File: src/rtl/alu_word_seq_if.sv
// Control-side handshake between the MIPS control path and alu_word_seq:
// request/opcode/operands in, busy/done and the held result flags out.
interface alu_word_seq_if #(
    parameter int NIBBLES = 4
);
    localparam int W = 4 * NIBBLES;

    logic         start;
    logic [2:0]   op;
    logic [W-1:0] a;
    logic [W-1:0] b;
    logic         busy;
    logic         done;
    logic [W-1:0] result;
    logic         cout;
    logic         ovf;
    logic         err;

    modport master (output start, op, a, b, input busy, done, result, cout, ovf, err);
    modport slave  (input start, op, a, b, output busy, done, result, cout, ovf, err);
endinterface

File: src/rtl/alu_word_seq.sv
// Nibble-serial word ALU sequencer: drives an external 4-bit ALU slice one
// nibble per clock, LSB first, rippling the carry through carry_q.
module alu_word_seq #(
    parameter int NIBBLES = 4
) (
    input  logic          clk,
    input  logic          rst_n,
    alu_word_seq_if.slave bus,
    output logic [3:0]    alu_a,
    output logic [3:0]    alu_b,
    output logic          alu_cin,
    output logic          alu_binv,
    output logic [3:0]    alu_less,
    output logic          alu_sel1,
    output logic          alu_sel0,
    input  logic [3:0]    alu_result,
    input  logic          alu_co
);
    localparam int W     = 4 * NIBBLES;
    localparam int IDX_W = $clog2(NIBBLES);

    localparam logic [2:0] OP_AND = 3'b000;
    localparam logic [2:0] OP_OR  = 3'b001;
    localparam logic [2:0] OP_ADD = 3'b010;
    localparam logic [2:0] OP_SUB = 3'b110;
    localparam logic [2:0] OP_SLT = 3'b111;

    typedef enum logic [1:0] {IDLE, RUN, DONE} state_e;

    state_e           state_q, state_d;
    logic [IDX_W-1:0] idx_q;
    logic [W-1:0]     a_q, b_q, result_q;
    logic [2:0]       op_q;
    logic             carry_q, cout_q, ovf_q, err_q;

    logic             accept, last;
    logic [IDX_W+1:0] nib_base;
    logic [W-1:0]     sum_full;
    logic             b_msb_eff, ovf_int;

    // DONE is not busy, so a start seen in DONE is accepted with no idle gap.
    assign accept   = bus.start && (state_q != RUN);
    assign last     = (idx_q == IDX_W'(NIBBLES - 1));
    assign nib_base = {idx_q, 2'b00};

    always_ff @(posedge clk or negedge rst_n) begin
        if (!rst_n) state_q <= IDLE;
        else        state_q <= state_d;
    end

    always_comb begin
        // NOTE: every combinational output gets a default first so no path infers a latch.
        state_d = state_q;
        case (state_q)
            IDLE:    if (accept) state_d = RUN;
            RUN:     if (last)   state_d = DONE;
            DONE:    state_d = accept ? RUN : IDLE;
            default: state_d = IDLE;
        endcase
    end

    always_comb begin
        alu_a    = '0;
        alu_b    = '0;
        alu_cin  = 1'b0;
        alu_binv = 1'b0;
        alu_sel1 = 1'b0;
        alu_sel0 = 1'b0;
        if (state_q == RUN) begin
            alu_a = a_q[nib_base +: 4];
            alu_b = b_q[nib_base +: 4];
            case (op_q)
                OP_ADD: begin
                    alu_sel1 = 1'b1;
                    alu_cin  = (idx_q == '0) ? 1'b0 : carry_q;
                end
                OP_SUB, OP_SLT: begin
                    alu_sel1 = 1'b1;
                    alu_binv = 1'b1;
                    alu_cin  = (idx_q == '0) ? 1'b1 : carry_q;
                end
                OP_OR:   alu_sel0 = 1'b1;
                default: ;
            endcase
        end
    end

    assign alu_less = 4'b0000;

    // Full word as it will look once the current nibble lands.
    always_comb begin
        sum_full                = result_q;
        sum_full[nib_base +: 4] = alu_result;
    end

    assign b_msb_eff = (op_q == OP_ADD) ? b_q[W-1] : ~b_q[W-1];
    assign ovf_int   = (a_q[W-1] == b_msb_eff) && (sum_full[W-1] != a_q[W-1]);

    always_ff @(posedge clk or negedge rst_n) begin
        if (!rst_n) begin
            idx_q    <= '0;
            a_q      <= '0;
            b_q      <= '0;
            op_q     <= '0;
            carry_q  <= 1'b0;
            result_q <= '0;
            cout_q   <= 1'b0;
            ovf_q    <= 1'b0;
            err_q    <= 1'b0;
        end else if (accept) begin
            a_q     <= bus.a;
            b_q     <= bus.b;
            op_q    <= bus.op;
            idx_q   <= '0;
            carry_q <= 1'b0;
        end else if (state_q == RUN) begin
            idx_q   <= idx_q + 1'b1;
            carry_q <= alu_co;
            if (!last) begin
                result_q <= sum_full;
            end else begin
                cout_q <= 1'b0;
                ovf_q  <= 1'b0;
                err_q  <= 1'b0;
                case (op_q)
                    OP_ADD, OP_SUB: begin
                        result_q <= sum_full;
                        cout_q   <= alu_co;
                        ovf_q    <= ovf_int;
                    end
                    OP_SLT:        result_q <= {{(W-1){1'b0}}, sum_full[W-1] ^ ovf_int};
                    OP_AND, OP_OR: result_q <= sum_full;
                    default: begin
                        result_q <= '0;
                        err_q    <= 1'b1;
                    end
                endcase
            end
        end
    end

    assign bus.busy   = (state_q == RUN);
    assign bus.done   = (state_q == DONE);
    assign bus.result = result_q;
    assign bus.cout   = cout_q;
    assign bus.ovf    = ovf_q;
    assign bus.err    = err_q;
endmodule

File: src/flat_wrapper.sv
// flat-port wrapper written by rule: the top's interface ports become plain ports
module alu_word_seq_flat 
#(
    parameter int NIBBLES = 4
)
  (clk, rst_n, alu_a, alu_b, alu_cin, alu_binv, alu_less, alu_sel1, alu_sel0, alu_result, alu_co, bus_start, bus_op, bus_a, bus_b, bus_busy, bus_done, bus_result, bus_cout, bus_ovf, bus_err);
  alu_word_seq_if #(.NIBBLES(NIBBLES)) bus_i ();
  input  logic clk;
  input  logic rst_n;
  output logic [3:0] alu_a;
  output logic [3:0] alu_b;
  output logic alu_cin;
  output logic alu_binv;
  output logic [3:0] alu_less;
  output logic alu_sel1;
  output logic alu_sel0;
  input  logic [3:0] alu_result;
  input  logic alu_co;
  input wire logic [$bits(bus_i.start)-1:0] bus_start;
  input wire logic [$bits(bus_i.op)-1:0] bus_op;
  input wire logic [$bits(bus_i.a)-1:0] bus_a;
  input wire logic [$bits(bus_i.b)-1:0] bus_b;
  output wire logic [$bits(bus_i.busy)-1:0] bus_busy;
  output wire logic [$bits(bus_i.done)-1:0] bus_done;
  output wire logic [$bits(bus_i.result)-1:0] bus_result;
  output wire logic [$bits(bus_i.cout)-1:0] bus_cout;
  output wire logic [$bits(bus_i.ovf)-1:0] bus_ovf;
  output wire logic [$bits(bus_i.err)-1:0] bus_err;
  assign bus_i.start = bus_start;
  assign bus_i.op = bus_op;
  assign bus_i.a = bus_a;
  assign bus_i.b = bus_b;
  assign bus_busy = bus_i.busy;
  assign bus_done = bus_i.done;
  assign bus_result = bus_i.result;
  assign bus_cout = bus_i.cout;
  assign bus_ovf = bus_i.ovf;
  assign bus_err = bus_i.err;
  alu_word_seq #(.NIBBLES(NIBBLES)) u_core (.clk(clk), .rst_n(rst_n), .bus(bus_i), .alu_a(alu_a), .alu_b(alu_b), .alu_cin(alu_cin), .alu_binv(alu_binv), .alu_less(alu_less), .alu_sel1(alu_sel1), .alu_sel0(alu_sel0), .alu_result(alu_result), .alu_co(alu_co));
endmodule
File: config.mk
export PLATFORM = ihp-sg13g2
export DESIGN_NAME = alu_word_seq_flat
export DESIGN_NICKNAME = d
export VERILOG_FILES = /design/src/rtl/alu_word_seq_if.sv /design/src/rtl/alu_word_seq.sv /design/src/flat_wrapper.sv
export SDC_FILE = /design/constraint.sdc
export NUM_CORES = 1
export LEC_CHECK = 0
export BUFFER_PORTS_ARGS = -buffer_cell sg13g2_buf_2
export CORE_ASPECT_RATIO = 2
export CORE_UTILIZATION = 45
export CTS_BUF_LIST = sg13g2_buf_4
export DETAILED_ROUTE_END_ITERATION = 12
export GPL_ROUTABILITY_DRIVEN = 0
export PLACE_DENSITY = 0.67
export SETUP_SLACK_MARGIN = 0.15
export SYNTH_ARGS = -nofsm -noshare
export SYNTH_HDL_FRONTEND = slang
export SYNTH_SLANG_ARGS = --single-unit
File: constraint.sdc
create_clock -name clk -period 3 [get_ports clk]
set_clock_uncertainty 0.15 [all_clocks]
set_input_delay 0.6 -clock clk [delete_from_list [all_inputs] [get_ports clk]]
set_output_delay 0.6 -clock clk [all_outputs]
set_load 0.01 [all_outputs]
File: ihp-sg13g2_excerpts/config.mk
# From ihp-sg13g2/config.mk (excerpt)
# A value set with ?= is a default, which the design's own settings replace.
export DONT_USE_CELLS += \
sg13g2_lgcp_1 \
sg13g2_sighold \
sg13g2_slgcp_1 \
sg13g2_dfrbp_2
export IO_PLACER_V ?= Metal2
export IO_PLACER_H ?= Metal3
export MIN_ROUTING_LAYER    ?= Metal2
export MAX_ROUTING_LAYER    ?= Metal5
File: ihp-sg13g2_excerpts/tech.lef
# From ihp-sg13g2/lef/sg13g2_tech.lef (excerpt)
LAYER Metal1
  TYPE ROUTING ;
  DIRECTION HORIZONTAL ;
  PITCH 0.42 ;
  WIDTH 0.16 ;
END Metal1
LAYER Metal2
  TYPE ROUTING ;
  DIRECTION VERTICAL ;
  PITCH 0.48 ;
  WIDTH 0.20 ;
END Metal2
LAYER Metal3
  TYPE ROUTING ;
  DIRECTION HORIZONTAL ;
  PITCH 0.42 ;
  WIDTH 0.20 ;
END Metal3
LAYER Metal4
  TYPE ROUTING ;
  DIRECTION VERTICAL ;
  PITCH 0.48 ;
  WIDTH 0.20 ;
END Metal4
LAYER Metal5
  TYPE ROUTING ;
  DIRECTION HORIZONTAL ;
  PITCH 0.42 ;
  WIDTH 0.20 ;
END Metal5
# From ihp-sg13g2/lef/sg13g2_stdcell.lef (excerpt)
SITE CoreSite
  CLASS CORE ;
  SIZE 0.48 BY 3.78 ;
END CoreSite
File: ihp-sg13g2_excerpts/setRC.tcl
# From ihp-sg13g2/setRC.tcl (excerpt)
# kohm/um and pF/um, for estimates until the routed wires are extracted.
set_layer_rc -layer Metal2 -resistance 2.53519E-03 -capacitance 1.69121E-04
set_layer_rc -layer Metal3 -resistance 1.54329E-03 -capacitance 1.82832E-04
set_layer_rc -layer Metal4 -resistance 6.31424E-04 -capacitance 1.66454E-04
set_layer_rc -layer Metal5 -resistance 6.84051E-04 -capacitance 8.57431E-05
set_wire_rc -signal -resistance 2.07259E-03 -capacitance 1.73072E-04
set_wire_rc -clock -resistance 2.48603E-03 -capacitance 1.44812E-04
File: ihp-sg13g2_excerpts/cells.lib
/* Excerpt of the cell library that the flow read, with its values unchanged. Cells: for some kinds
   of gate, the type with the most instances after synthesis (run 1). Some cells of the worst setup
   path after synthesis (run 1) are included. Some of that path's arcs have their delay table, in
   full. Everything else is left out. */
/* ihp-sg13g2/lib/sg13g2_stdcell_typ_1p20V_25C.lib */
library (sg13g2_stdcell_typ_1p20V_25C) {
  delay_model : table_lookup;
  capacitive_load_unit (1,pf);
  leakage_power_unit : "1pW";
  time_unit : "1ns";
  voltage_unit : "1V";
  nom_temperature : 25;
  nom_voltage : 1.2;
  operating_conditions (sg13g2_stdcell_typ_1p20V_25C) {
    process : 1;
    temperature : 25;
    voltage : 1.2;
  }
  lu_table_template (TIMING_DELAY_7x7ds1) {
    variable_1 : input_net_transition;
    variable_2 : total_output_net_capacitance;
  }
  cell (sg13g2_and2_1) {
    area : 9.072;
    cell_leakage_power : 137.61;
    pin (X) {
      direction : "output";
      function : "(A*B)";
    }
    pin (A) {
      direction : "input";
      capacitance : 0.00254256;
    }
    pin (B) {
      direction : "input";
      capacitance : 0.00253612;
    }
  }
  cell (sg13g2_and3_1) {
    area : 12.7008;
    pin (X) {
      direction : "output";
      function : "(A*B*C)";
      timing () {
        related_pin : "C";
        timing_sense : positive_unate;
        timing_type : combinational;
        cell_rise (TIMING_DELAY_7x7ds1) {
          index_1 ("0.0186, 0.0966, 0.174, 0.3294, 0.6408, 1.263, 2.5074");
          index_2 ("0.001, 0.0234, 0.039, 0.0648, 0.108, 0.18, 0.3");
          values ( \
            "0.102966, 0.178324, 0.22243, 0.294124, 0.413739, 0.612853, 0.944214", \
            "0.132, 0.208011, 0.252019, 0.323793, 0.443281, 0.642261, 0.973695", \
            "0.152779, 0.230248, 0.274508, 0.346346, 0.466001, 0.665074, 0.997022", \
            "0.18448, 0.264937, 0.309197, 0.381143, 0.500783, 0.699853, 1.03113", \
            "0.230182, 0.31692, 0.361601, 0.433694, 0.553215, 0.752401, 1.08406", \
            "0.288852, 0.39, 0.4359, 0.508476, 0.62829, 0.827051, 1.15799", \
            "0.366046, 0.489932, 0.541633, 0.617824, 0.73948, 0.938305, 1.27002" \
          );
        }
      }
    }
    pin (A) {
      direction : "input";
      capacitance : 0.00253572;
    }
    pin (B) {
      direction : "input";
      capacitance : 0.00251441;
    }
    pin (C) {
      direction : "input";
      capacitance : 0.00252248;
    }
  }
  cell (sg13g2_buf_1) {
    area : 7.2576;
    pin (X) {
      direction : "output";
      function : "A";
      timing () {
        related_pin : "A";
        timing_sense : positive_unate;
        timing_type : combinational;
        cell_rise (TIMING_DELAY_7x7ds1) {
          index_1 ("0.0186, 0.0966, 0.174, 0.3294, 0.6408, 1.263, 2.5074");
          index_2 ("0.001, 0.0234, 0.039, 0.0648, 0.108, 0.18, 0.3");
          values ( \
            "0.0497009, 0.115315, 0.158891, 0.230819, 0.350969, 0.551218, 0.884669", \
            "0.0829743, 0.149228, 0.192875, 0.26469, 0.385024, 0.585176, 0.91895", \
            "0.103788, 0.170779, 0.214343, 0.286279, 0.406452, 0.606907, 0.940268", \
            "0.132908, 0.202704, 0.246186, 0.317797, 0.437829, 0.63809, 0.971759", \
            "0.172056, 0.249008, 0.292117, 0.363637, 0.483223, 0.683356, 1.01661", \
            "0.224761, 0.315172, 0.358203, 0.429152, 0.5489, 0.747993, 1.08054", \
            "0.295565, 0.406667, 0.45348, 0.525325, 0.64542, 0.845755, 1.1786" \
          );
        }
      }
    }
    pin (A) {
      direction : "input";
      capacitance : 0.00226339;
    }
  }
  cell (sg13g2_dfrbpq_1) {
    area : 48.9888;
    cell_leakage_power : 510.516;
    pin (Q) {
      direction : "output";
      function : "IQ";
    }
    pin (CLK) {
      direction : "input";
      capacitance : 0.00276968;
    }
    pin (D) {
      direction : "input";
      capacitance : 0.00141962;
    }
    pin (RESET_B) {
      direction : "input";
      capacitance : 0.00508666;
    }
    ff (IQ,IQN) {
      clear : "RESET_B'";
      clocked_on : "CLK";
      next_state : "D";
    }
  }
  cell (sg13g2_mux2_1) {
    area : 18.144;
    cell_leakage_power : 246.339;
    pin (X) {
      direction : "output";
      function : "(!S*A0)+(S*A1)";
    }
    pin (A0) {
      direction : "input";
      capacitance : 0.00278055;
    }
    pin (A1) {
      direction : "input";
      capacitance : 0.00288461;
    }
    pin (S) {
      direction : "input";
      capacitance : 0.00505031;
    }
  }
  cell (sg13g2_nand2_1) {
    area : 7.2576;
    cell_leakage_power : 81.2456;
    pin (Y) {
      direction : "output";
      function : "!(A*B)";
    }
    pin (A) {
      direction : "input";
      capacitance : 0.00288593;
    }
    pin (B) {
      direction : "input";
      capacitance : 0.00297812;
    }
  }
  cell (sg13g2_nand2b_2) {
    area : 14.5152;
    pin (Y) {
      direction : "output";
      function : "!(!A_N*B)";
      timing () {
        related_pin : "A_N";
        timing_sense : positive_unate;
        timing_type : combinational;
        cell_fall (TIMING_DELAY_7x7ds1) {
          index_1 ("0.0186, 0.0966, 0.174, 0.3294, 0.6408, 1.263, 2.5074");
          index_2 ("0.001, 0.0468, 0.078, 0.1296, 0.216, 0.36, 0.6");
          values ( \
            "0.0842136, 0.188233, 0.254974, 0.364938, 0.548765, 0.855287, 1.36588", \
            "0.122387, 0.226631, 0.293458, 0.40356, 0.587554, 0.894106, 1.40512", \
            "0.148539, 0.254066, 0.320917, 0.431082, 0.615266, 0.92166, 1.43262", \
            "0.18721, 0.295218, 0.362141, 0.472347, 0.656424, 0.963047, 1.47398", \
            "0.240283, 0.354225, 0.421262, 0.53126, 0.715459, 1.02227, 1.53309", \
            "0.305728, 0.43165, 0.497936, 0.608675, 0.79228, 1.09934, 1.60973", \
            "0.386684, 0.53154, 0.601177, 0.71073, 0.894434, 1.20021, 1.71059" \
          );
        }
      }
    }
    pin (A_N) {
      direction : "input";
      capacitance : 0.00219968;
    }
    pin (B) {
      direction : "input";
      capacitance : 0.00561566;
    }
  }
}
## Use of the excerpt's cells after synthesis (run 1)

Instances and area:

| cell | number | area of all instances (um2) |
|---|---|---|
| dfrbpq_1 | 59 | 2890.3 |
| mux2_1 | 43 | 780.2 |
| and2_1 | 16 | 145.2 |
| nand2_1 | 16 | 116.1 |
| buf_1 | 6 | 43.5 |
| and3_1 | 2 | 25.4 |
| nand2b_2 | 1 | 14.5 |
| other types (24) | 92 | 1152.1 |
| total | 235 | 5167.3 |

## Worst setup path after synthesis (run 1), arc by arc

No wires, ideal clock.

| start of the path | value |
|---|---|
| path kind | register -> output |
| clock arrival at the launching flip-flop | 0.0000 ns |

Arcs:

| cell | arc | transitions | slew at the input (ns) | fanout | load capacitance (pF) | arc delay (ns) |
|---|---|---|---|---|---|---|
| dfrbpq_1 | CLK to Q | rise to fall | 0.0000 | 2 | 0.0044 | 0.1536 |
| nand2b_2 | A_N to Y | fall to fall | 0.0242 | 7 | 0.0292 | 0.1511 |
| inv_4 | A to Y | fall to rise | 0.1015 | 4 | 0.0206 | 0.0521 |
| buf_8 | A to X | rise to rise | 0.0424 | 10 | 0.0289 | 0.0784 |
| buf_1 | A to X | rise to rise | 0.0289 | 10 | 0.0329 | 0.1464 |
| and3_1 | C to X | rise to rise | 0.1421 | 1 | 0.0100 | 0.1751 |

| at the end point | value |
|---|---|
| arrival time | 0.7568 ns |
| required time | 2.2500 ns |
| setup slack | 1.4932 ns |

==> results of run 1 <==
==> area by class of cell <==
class / count / share of cell area
Clock inverter: 5 / 0.00446
Multi-Input combinational cell: 144 / 0.322
Inverter: 13 / 0.0125
Clock buffer: 17 / 0.0404
Sequential cell: 59 / 0.473
Timing Repair Buffer: 101 / 0.142
Tie cell: 4 / 0.00475
==> state kept, by name, summed over array words and instances (netlist names) <==
register	count
u_core.idx_q	2
u_core.b_q	16
u_core.bus.ovf	1
u_core.carry_q	1
u_core.bus.result	16
u_core.op_q	3
u_core.bus.err	1
u_core.bus.cout	1
u_core.state_q	2
u_core.a_q	16
==> through the flow <==
step                      utilization  total power [W]  hold WS [ns]  cell area [sq um]  std cells
after floorplan                     -          0.00252         0.137               5190        238
after global placement          0.525          0.00282         0.123               5830        321
after detailed placement        0.525          0.00284         0.126               5830        321
after CTS                       0.550          0.00324         0.136               6110        343
after global routing            0.550          0.00338         0.164               6110        343
final                           0.550          0.00319         0.134               6110        343
==> final timing paths <==
path,startpoint,to,depth (start not counted)
min in group asynchronous,rst_n,u_core.b_q[3]$_DFFE_PN0P_,1
worst max-delay path,u_core.idx_q[0]$_DFFE_PN0P_,alu_a[2],5
max in group asynchronous,rst_n,u_core.bus.result[0]$_DFFE_PN0P_,4
worst min-delay path,u_core.bus.result[12]$_DFFE_PN0P_,u_core.bus.result[12]$_DFFE_PN0P_,2
worst max register to register,u_core.state_q[0]$_DFFE_PN0P_,u_core.bus.result[6]$_DFFE_PN0P_,7
worst min register to register,u_core.bus.result[12]$_DFFE_PN0P_,u_core.bus.result[12]$_DFFE_PN0P_,2
==> tightest hold or removal path: stages, from the launching register on <==
cell,delay [ns]
dfrbpq_1,0.18
nand2_1,0.04
o21ai_1,0.04
==> Yosys cell counts, types with 4 or more instances <==
cell,instances,share of area
dfrbpq_1,59,0.56
mux2_1,43,0.15
and2_1,16,0.028
nand2_1,16,0.022
inv_1,12,0.013
o21ai_1,12,0.021
mux4_1,8,0.059
nand3_1,8,0.014
nor2_1,7,0.0098
buf_1,6,0.0084
buf_2,5,0.0088
buf_8,4,0.018
nand2b_1,4,0.0070
nand4_1,4,0.0084
==> where the power goes <==
part / switching, W / internal [W]
registers: 0.000142 / 0.00158
clock network: 0.000182 / 0.000210
logic: 0.000461 / 0.000617
==> per-layer routing <==
metal / up-vias / GRT usage
Metal5: - / 0
Metal3: 21 / 0.0833
Metal1: 1081 / -
Metal2: 824 / 0.203
Metal4: 0 / 0.00260
==> cell usage in the layout, fill, tap and decap left out, types with 12 or more instances in the layout <==
cell,instances
inv_1,17
buf_1,26
nand2_1,16
buf_4,17
mux2_1,43
dfrbpq_1,59
and2_1,16
buf_2,75
o21ai_1,12
==> kinds of logic after synthesis <==
family | share of synthesized area
other | 0.00140
AOI/OAI and AO/OA | 0.0404
muxes | 0.214
xor gates and xnor gates | 0.00281
and+or+nand+nor | 0.124
DFF | 0.559
buffers and inverters | 0.0586
==> summary.txt, run 1 <==
Status
  – Outcome: complete, but fails checks
  – Failing checks: max-fanout violations

Clocking
  – Clk root buf: buf_4
  – CTS tree: built
  – Setup bufs post-CTS: 0
  – Clk Latency, worst-skew pair: 0.28 ns
  – Inserted Clock Buffers: 17
  – H-tree depth: 4
  – CTS Sinks: 59
  – Post-CTS Resized: 0
  – Clk slew on worst S/H paths: 0.04 ns
  – Hold buffers post-CTS: 0
  – Clk buf depth: 2

Worst setup path
  – Reg2reg setup slack: 1.28 ns
  – Crit path arrival time: 1.31 ns
  – CP peak stage delay: 0.28 ns
  – Most used cell, CP: buf_1
  – CP Buf/Inv Count: 3
  – CP delay by family, top: buffers and inverters
  – CP Data Required Time: 2.25 ns
  – Critical path class: reg -> out
  – Crit-path cells: buf_1 > buf_1 > mux4_1 > and2_1 > buf_2
  – Slowest-stage cell, CP: mux4_1
  – CP startpoint kind: flop
  – Crit. End Element: primary output
  – Crit Path Max Fanout: 8

STA
  – Setup tns final: 0 ns
  – Setup Viol. Count Final: 0
  – Setup slack after layout: 0.942 ns
  – Slew HR: 0.878
  – Max-slew violation count: 0
  – Worst-margin pin slew: 0.306 ns
  – Peak Freq: 0.486 GHz
  – Max-fanout violation count: 1
  – Min Clock Period, post-route: 2.06 ns
  – Final worst-path cycle share: 0.686
  – RSZ-0062 raised after global routing: no
  – Final Hold Vio Count: 0

Synthesis
  – Avg Inst Size Synth: 22.0 sq um
  – Synth Instances: 235
  – Syn Std Cell Area: 5170 sq um
  – Register area share after synthesis: 0.559
  – Netlist cell types: 31
  – Yosys reg bits: 59
  – Synth warn: 1
  – Synth Flop Type: dfrbpq_1

Global route
  – Number of global-route vias before repair: 2040
  – Aggregate global routing overflow: 0
  – Global-route wire length before repair: 14300 um
  – Initial antenna violation count: 0
  – All-Layer GR Usage: 0.0681
  – Largest net degree at the start of global routing: 17

Placement
  – Post-DP HPWL: 7700 um
  – Port Buf Inserts: 75
  – Pre-CTS WS: 1.22 ns

Worst hold path
  – HP Class: reg -> reg

Route
  – WL Metal2: 5920 um
  – Number of remaining DRC errors: 0
  – Detailed Routing Iterations Pass 1: 4
  – Max layer used: Metal4
  – Via/cell ratio: 5.62
  – Wire length on Metal4: 157 um
  – Vias: 1926
  – Routed wire length: 9380 um
  – DRT antenna net count: 0
  – 1st-iter DRT viols: 96
  – WL per Instance: 27.3 um
  – Metal3 wire len: 3300 um

Floorplanning
  – Floorplan die area: 20700 sq um
  – Die Y-Extent: 187 um
  – Die Wd: 111 um
  – Core ar.: 11100 sq um
  – Top-Level Pins: 80
  – Starting Density: 0.465
  – # Taps: 0
  – Number of core rows: 39

Cells and area
  – Final net count: 383
  – Fill cells: 626
  – P&R area growth vs syn: 18.2%
  – Diode count: 0
  – Area of the multi-input gates: 1970 sq um
  – Fraction of layout cells with a size suffix above 1: 0.280
  – Register Area: 2890 sq um

Flow run
  – MaxCap Viol Count: 0

Power and ir drop
  – Worst vdd ir: 4620 uV
  – Pwr/cell area: 523 nW/um^2
  – LEAKAGE: 347 nW
Power figures use the tool's default switching activity.
==> run 2: changes to the inputs <==
PLACE_DENSITY = 0.7   (was 0.67)
clock period = 1.8 ns   (was 3 ns; I/O delays follow)
==> run 2 against run 1 <==
  * Cell area up 0.62%
  * The flow still finishes with violations (max-fanout violations)
  * Via count up 3.0%
  * Sequential power up 67%
  * First-iteration DRC count down 35%
  * Total power up 68%
  * Critical endpoint is now alu_cin
  * Clock power up 67%
  * Routed wire length up 4.2%
  * Highest routed layer unchanged
==> summary.txt, run 2 (same netlist as run 1, synthesis figures left out) <==
Power and ir drop
  – P_int: 0.00403 W (+67%)
  – Sw Pwr: 0.00134 W (+70%)
  – Worst vdd ir: 8990 uV (+94%)
  – LEAKAGE: 349 nW (+0.57%)
  – Clock power frac: 0.122 (about the same)
  – Pwr/cell area: 874 nW/um^2 (+67%)
  – Combinational power share: 0.341 (+0.003)
  – Sw frac: 0.249 (+0.00334)
  – Sequential share of power: 0.536 (-0.003)

Clocking
  – Inserted Clock Buffers: 17 (unchanged)
  – Clk root buf: buf_4
  – Hold buffers post-CTS: 0 (unchanged)
  – Clk Latency, worst-skew pair: 0.28 ns (about the same)
  – H-tree depth: 4 (unchanged)
  – CTS Sinks: 59 (unchanged)
  – Clk slew on worst S/H paths: 0.04 ns (about the same)
  – CTS tree: built
  – Clk buf depth: 2 (unchanged)

Placement
  – Placed cell areas: 5850 sq um (+0.31%)
  – Placed cells: 323 (+0.62%)
  – Post-DP HPWL: 8010 um (+4.1%)
  – Port Buf Inserts: 75 (unchanged)

Cells and area
  – Fraction of layout cells with a size suffix above 1: 0.291 (+0.0112)
  – Fill cells: 603 (-3.7%)
  – Diode count: 0 (unchanged)
  – Most common cell after layout, fill and taps aside: buf_2
  – Final instance area: 6140 sq um (+0.62%)
  – Most frequent cells in the layout: buf_2, dfrbpq_1, mux2_1
  – Final net count: 387 (+1.0%)
  – P&R area growth vs syn: 18.9%
  – Finished Layout Cells: 347 (+1.2%)

STA
  – Final Hold Vio Count: 0 (unchanged)
  – Slew HR: 0.879 (+0.00116)
  – Min Clock Period, post-route: 1.59 ns
  – Final worst-path cycle share: 0.885
  – Setup Viol. Count Final: 0 (unchanged)
  – Max-slew violation count: 0 (unchanged)
  – Setup tns final: 0 ns (unchanged)
  – Worst-margin pin slew: 0.303 ns (-0.00290 ns)
  – RSZ-0062 raised after global routing: yes
  – Max-fanout violation count: 1 (unchanged)
  – Peak Freq: 0.628 GHz

Route
  – DRT antenna net count: 0 (unchanged)
  – Via/cell ratio: 5.72 (+1.8%)
  – 1st-iter DRT viols: 62 (-35%)
  – Detailed Routing Iterations Pass 1: 4 (unchanged)
  – Routed wire length: 9770 um (+4.2%)
  – Number of remaining DRC errors: 0 (unchanged)
  – WL per Instance: 28.2 um (+3.0%)
  – Vias: 1984 (+3.0%)

Floorplanning
  – Die Wd: 111 um (unchanged)
  – Floorplan die area: 20700 sq um (unchanged)
  – Die Y-Extent: 187 um (unchanged)
  – # Taps: 0 (unchanged)
  – Number of core rows: 39 (unchanged)
  – Core ar.: 11100 sq um (unchanged)
  – Top-Level Pins: 80 (unchanged)
  – Starting Density: 0.465 (unchanged)

Global route
  – Global-route wire length before repair: 14500 um (+1.4%)
  – Largest net degree at the start of global routing: 17 (unchanged)
  – Number of global-route vias before repair: 2051 (+0.54%)
  – Grt Metal3 use: 0.0837 (+0.000349)
  – Grt peak-use layer: Metal2
  – Metal4 GRT Util: 0.00472 (+0.00212)
  – Initial antenna violation count: 0 (unchanged)
  – GRT Metal2 Usage: 0.204 (+0.000236)
  – All-Layer GR Usage: 0.0687 (+0.000605)
  – Aggregate global routing overflow: 0 (unchanged)

Worst setup path
  – Crit path arrival time: 1.08 ns (-0.23 ns)
  – Reg2reg setup slack: 0.42 ns (-0.86 ns)
  – CP startpoint kind: flop
  – Crit Path Max Fanout: 7 (-1)
  – CP Data Required Time: 1.29 ns (-0.96 ns)
  – Critical path class: reg -> out
  – Crit. End Element: primary output

Worst hold path
  – HP Class: in -> reg

Flow run
  – MaxCap Viol Count: 0 (unchanged)

Status
  – Outcome: complete, but fails checks
  – Failing checks: max-fanout violations
==> run 2: changes by cell type in the layout (fill, tap and decap cells not counted) <==
cell,delta
buf_2,+5
buf_1,-1
==> run 2: stage by stage <==
stage,hold WS (ns),util,setup WS (ns),power (W)
after floorplan,0.137,-,0.533,0.00420
after global placement,0.123,0.527,0.392,0.00472
after detailed placement,0.126,0.527,0.381,0.00476
after CTS,0.0873,0.552,0.164,0.00542
after global routing,0.0764,0.553,0.104,0.00567
final,0.103,0.553,0.207,0.00537
==> run 2: timing repair <==
| item | CTS | global route |
|---|---|---|
| setup buffers | 0 | 2 |
| gates resized for setup | 2 | 1 |
| setup endpoints to repair | 8 | 9 |
==> run 2: power by group through the flow <==
stage | Clock [W] | Combinational [W] | Sequential, W
after CTS | 0.000672 | 0.00186 | 0.00289
after global routing | 0.000723 | 0.00200 | 0.00294
after global placement | 0 | 0.00182 | 0.00290
after detailed placement | 0 | 0.00185 | 0.00291
after floorplan | 0 | 0.00136 | 0.00284
final | 0.000657 | 0.00183 | 0.00288
==> run 2: area by class of cell <==
class	instances	area [sq um]	area share
Tie cell	4	29.0	0.00473
Multi-Input combinational cell	144	1970	0.320
Clock buffer	17	247	0.0402
Sequential cell	59	2890	0.470
Inverter	13	76.2	0.0124
Timing Repair Buffer	105	907	0.148
Clock inverter	5	27.2	0.00443
==> run 2: path summary, 6_finish.rpt <==
check                                                         end                         startpoint  cells after the start
worst max-delay path                                      alu_cin        u_core.idx_q[1]$_DFFE_PN0P_                      5
worst min-delay path                  u_core.bus.cout$_DFFE_PN0P_                             alu_co                      3
worst max register to register         u_core.a_q[12]$_DFFE_PN0P_      u_core.state_q[1]$_DFFE_PN0P_                      5
worst min register to register  u_core.bus.result[13]$_DFFE_PN0P_  u_core.bus.result[13]$_DFFE_PN0P_                      2
max in group asynchronous               u_core.a_q[4]$_DFFE_PN0P_                              rst_n                      3
min in group asynchronous               u_core.b_q[2]$_DFFE_PN0P_                              rst_n                      1
==> run 2: worst max-delay path, stage by stage, from the launching register on <==
cell and delay [ns]:
dfrbpq_1 0.22, nor2_1 0.20, nand3_1 0.13, o21ai_1 0.07, and2_1 0.11, buf_2 0.08
==> run 2: per-layer routing <==
layer / routed length, um / up-vias
Metal3: 3460 / 36
Metal1: - / 1091
Metal4: 256 / 0
Metal2: 6060 / 857
Metal5: 0 / -
==> run 3: changes to the inputs <==
BUFFER_PORTS_ARGS = -buffer_cell sg13g2_buf_1   (was -buffer_cell sg13g2_buf_2)
PLACE_DENSITY = 0.67   (was 0.7)
clock period = 1.5 ns   (was 1.8 ns; I/O delays follow)
==> run 3 against run 2 <==
  * Cell count rose by 4.3%
  * Highest routed layer unchanged
  * The flow still finishes with violations (max-fanout violations)
  * Largest power group unchanged
  * First-iteration DRC count rose by 52%
  * Register-to-register slack worse by 0.18 ns
  * Cell area increased by 2.5%
  * Critical path depth decreased by 1
==> summary.txt, run 3 (same netlist as run 1, synthesis figures left out) <==
Power and ir drop
  – LEAKAGE: 338 nW (-3.2%)
  – Pwr/cell area: 1060 nW/um^2 (+21%)
  – Worst vdd ir: 7270 uV (-19%)

Worst setup path
  – Slowest-stage cell, CP: mux4_1
  – Crit-path cells: buf_16 > mux4_1 > and2_1 > buf_2
  – Critical path launch point: u_core.idx_q[0]$_DFFE_PN0P_
  – CP Data Required Time: 1.05 ns (-0.24 ns)
  – R2r startpoint: u_core.idx_q[0]$_DFFE_PN0P_
  – Register-to-Register Path Depth: 6 (+1)
  – CP delay by family, top: multiplexers
  – Reg2reg setup slack: 0.24 ns (-0.18 ns)
  – R2R Path End: u_core.bus.ovf$_DFFE_PN0P_
  – Crit Path Max Fanout: 8 (+1)
  – Crit path arrival time: 1.01 ns (-0.07 ns)
  – CP Buf/Inv Count: 2 (+1)
  – Crit. End Element: primary output
  – CP startpoint kind: flop
  – Critical path class: reg -> out
  – CP peak stage delay: 0.24 ns (+0.02 ns)

Floorplanning
  – Die Y-Extent: 187 um (unchanged)
  – Floorplan die area: 20700 sq um (unchanged)
  – Number of core rows: 39 (unchanged)
  – Top-Level Pins: 80 (unchanged)
  – # Taps: 0 (unchanged)
  – Starting Density: 0.465 (unchanged)
  – Die Wd: 111 um (unchanged)
  – Core ar.: 11100 sq um (unchanged)

Cells and area
  – Fraction of layout cells with a size suffix above 1: 0.155 (-0.136)
  – Final instance area: 6290 sq um (+2.5%)
  – Most frequent cells in the layout: buf_1, dfrbpq_1, mux2_1
  – Finished Layout Cells: 362 (+4.3%)
  – Final net count: 402 (+3.9%)
  – Diode count: 0 (unchanged)
  – P&R area growth vs syn: 21.8%
  – Most common cell after layout, fill and taps aside: buf_1

STA
  – Slew HR: 0.901 (+0.0217)
  – Final Hold Vio Count: 0 (unchanged)
  – Peak Freq: 0.686 GHz
  – Setup slack after layout: 0.0419 ns (-0.165 ns)
  – Worst-margin pin slew: 0.249 ns (-0.0545 ns)
  – Setup Viol. Count Final: 0 (unchanged)
  – Max-fanout violation count: 1 (unchanged)
  – Max-slew violation count: 0 (unchanged)
  – Final worst-path cycle share: 0.972
  – RSZ-0062 raised after global routing: yes
  – Min Clock Period, post-route: 1.46 ns

Worst hold path
  – HP Class: in -> reg
  – Hold Startpoint: alu_co
  – Hold endpoint: u_core.bus.cout$_DFFE_PN0P_
  – Hold path cells: 3 (unchanged)

Clocking
  – Clk root buf: buf_4
  – Inserted Clock Buffers: 17 (unchanged)
  – Clk Latency, worst-skew pair: 0.28 ns (about the same)
  – Hold buffers post-CTS: 0 (unchanged)
  – CTS tree: built
  – CTS Sinks: 59 (unchanged)
  – H-tree depth: 4 (unchanged)
  – Clk slew on worst S/H paths: 0.04 ns (about the same)
  – Clk buf depth: 2 (unchanged)

Route
  – WL Metal2: 6240 um (+3.0%)
  – Vias: 2029 (+2.3%)
  – Routed wire length: 9990 um (+2.3%)
  – 1st-iter DRT viols: 94 (+52%)
  – Wire length on Metal4: 346 um (+35%)
  – Via/cell ratio: 5.60 (-2.0%)
  – WL per Instance: 27.6 um (-2.0%)
  – Metal3 wire len: 3410 um (-1.4%)
  – Detailed Routing Iterations Pass 1: 4 (unchanged)
  – DRT antenna net count: 0 (unchanged)
  – Number of remaining DRC errors: 0 (unchanged)

Global route
  – Number of global-route vias before repair: 2206 (+7.6%)
  – Aggregate global routing overflow: 0 (unchanged)
  – Initial antenna violation count: 0 (unchanged)
  – Global-route wire length before repair: 15400 um (+6.0%)
  – All-Layer GR Usage: 0.0725 (+0.00378)
  – Largest net degree at the start of global routing: 17 (unchanged)

Status
  – Outcome: complete, but fails checks
  – Failing checks: max-fanout violations

Placement
  – Pre-CTS WS: 0.219 ns (-0.162 ns)
  – Placed cells: 331 (+2.5%)
  – Placed cell areas: 5820 sq um (-0.59%)
  – Port Buf Inserts: 75 (unchanged)
  – Post-DP HPWL: 8250 um (+3.1%)

Flow run
  – MaxCap Viol Count: 0 (unchanged)
run 3: report_power, final:
group	switching, W	total (W)	internal (W)
sequential	0.000308	0.00348	0.00317
combinational	0.000997	0.00237	0.00138
clock	0.000371	0.000792	0.000420
run 3: layout make-up:
class | count | area [sq um]
multi-input combinational | 144 | 1990
timing repair buffer | 120 | 1030
sequential | 59 | 2900
inverter | 13 | 76.2
clock buffer | 17 | 247
fill | 614 | 4820
tie | 4 | 29.0
clock inverter | 5 | 27.2
run 3: repair_timing:
action | in CTS | in global routing
endpoints found under the setup margin | 13 | 32
gates resized for setup | 23 | 12
pin swaps | 2 | 6
setup buffers | 8 | 1
run 3: worst max path at each step:
stage	slack [ns]	end	cells past startpoint
floorplan	0.29	alu_binv	5
global placement	0.24	u_core.a_q[13]$_DFFE_PN0P_	5
CTS	0.02	alu_a[1]	4
finish	0.04	alu_a[2]	4
global route	-0.03	alu_b[0]	4
detailed placement	0.22	alu_a[1]	4
run 3: per-layer routing:
metal | up-vias | track usage | part of all wire
Metal5 | - | 0 | 0
Metal4 | 0 | 0.00566 | 0.035
Metal3 | 50 | 0.0859 | 0.34
Metal2 | 863 | 0.217 | 0.62
Metal1 | 1116 | - | -
run 3: worst reg2reg max path, stage by stage (launching register included):
cell and delay [ns]:
dfrbpq_2 0.22, buf_1 0.09, buf_2 0.12, nand2_1 0.11, mux2_2 0.19, mux2_1 0.16
o21ai_1 0.09
run 3: through the flow:
step	hold slack, ns	TNS, ns	power [W]	util
after floorplan	0.137	0	0.00504	-
after global placement	0.122	0	0.00563	0.523
after detailed placement	0.131	0	0.00567	0.523
after CTS	0.0239	0	0.00665	0.562
after global routing	0.0187	-0.101	0.00703	0.567
final	0.0389	0	0.00665	0.567
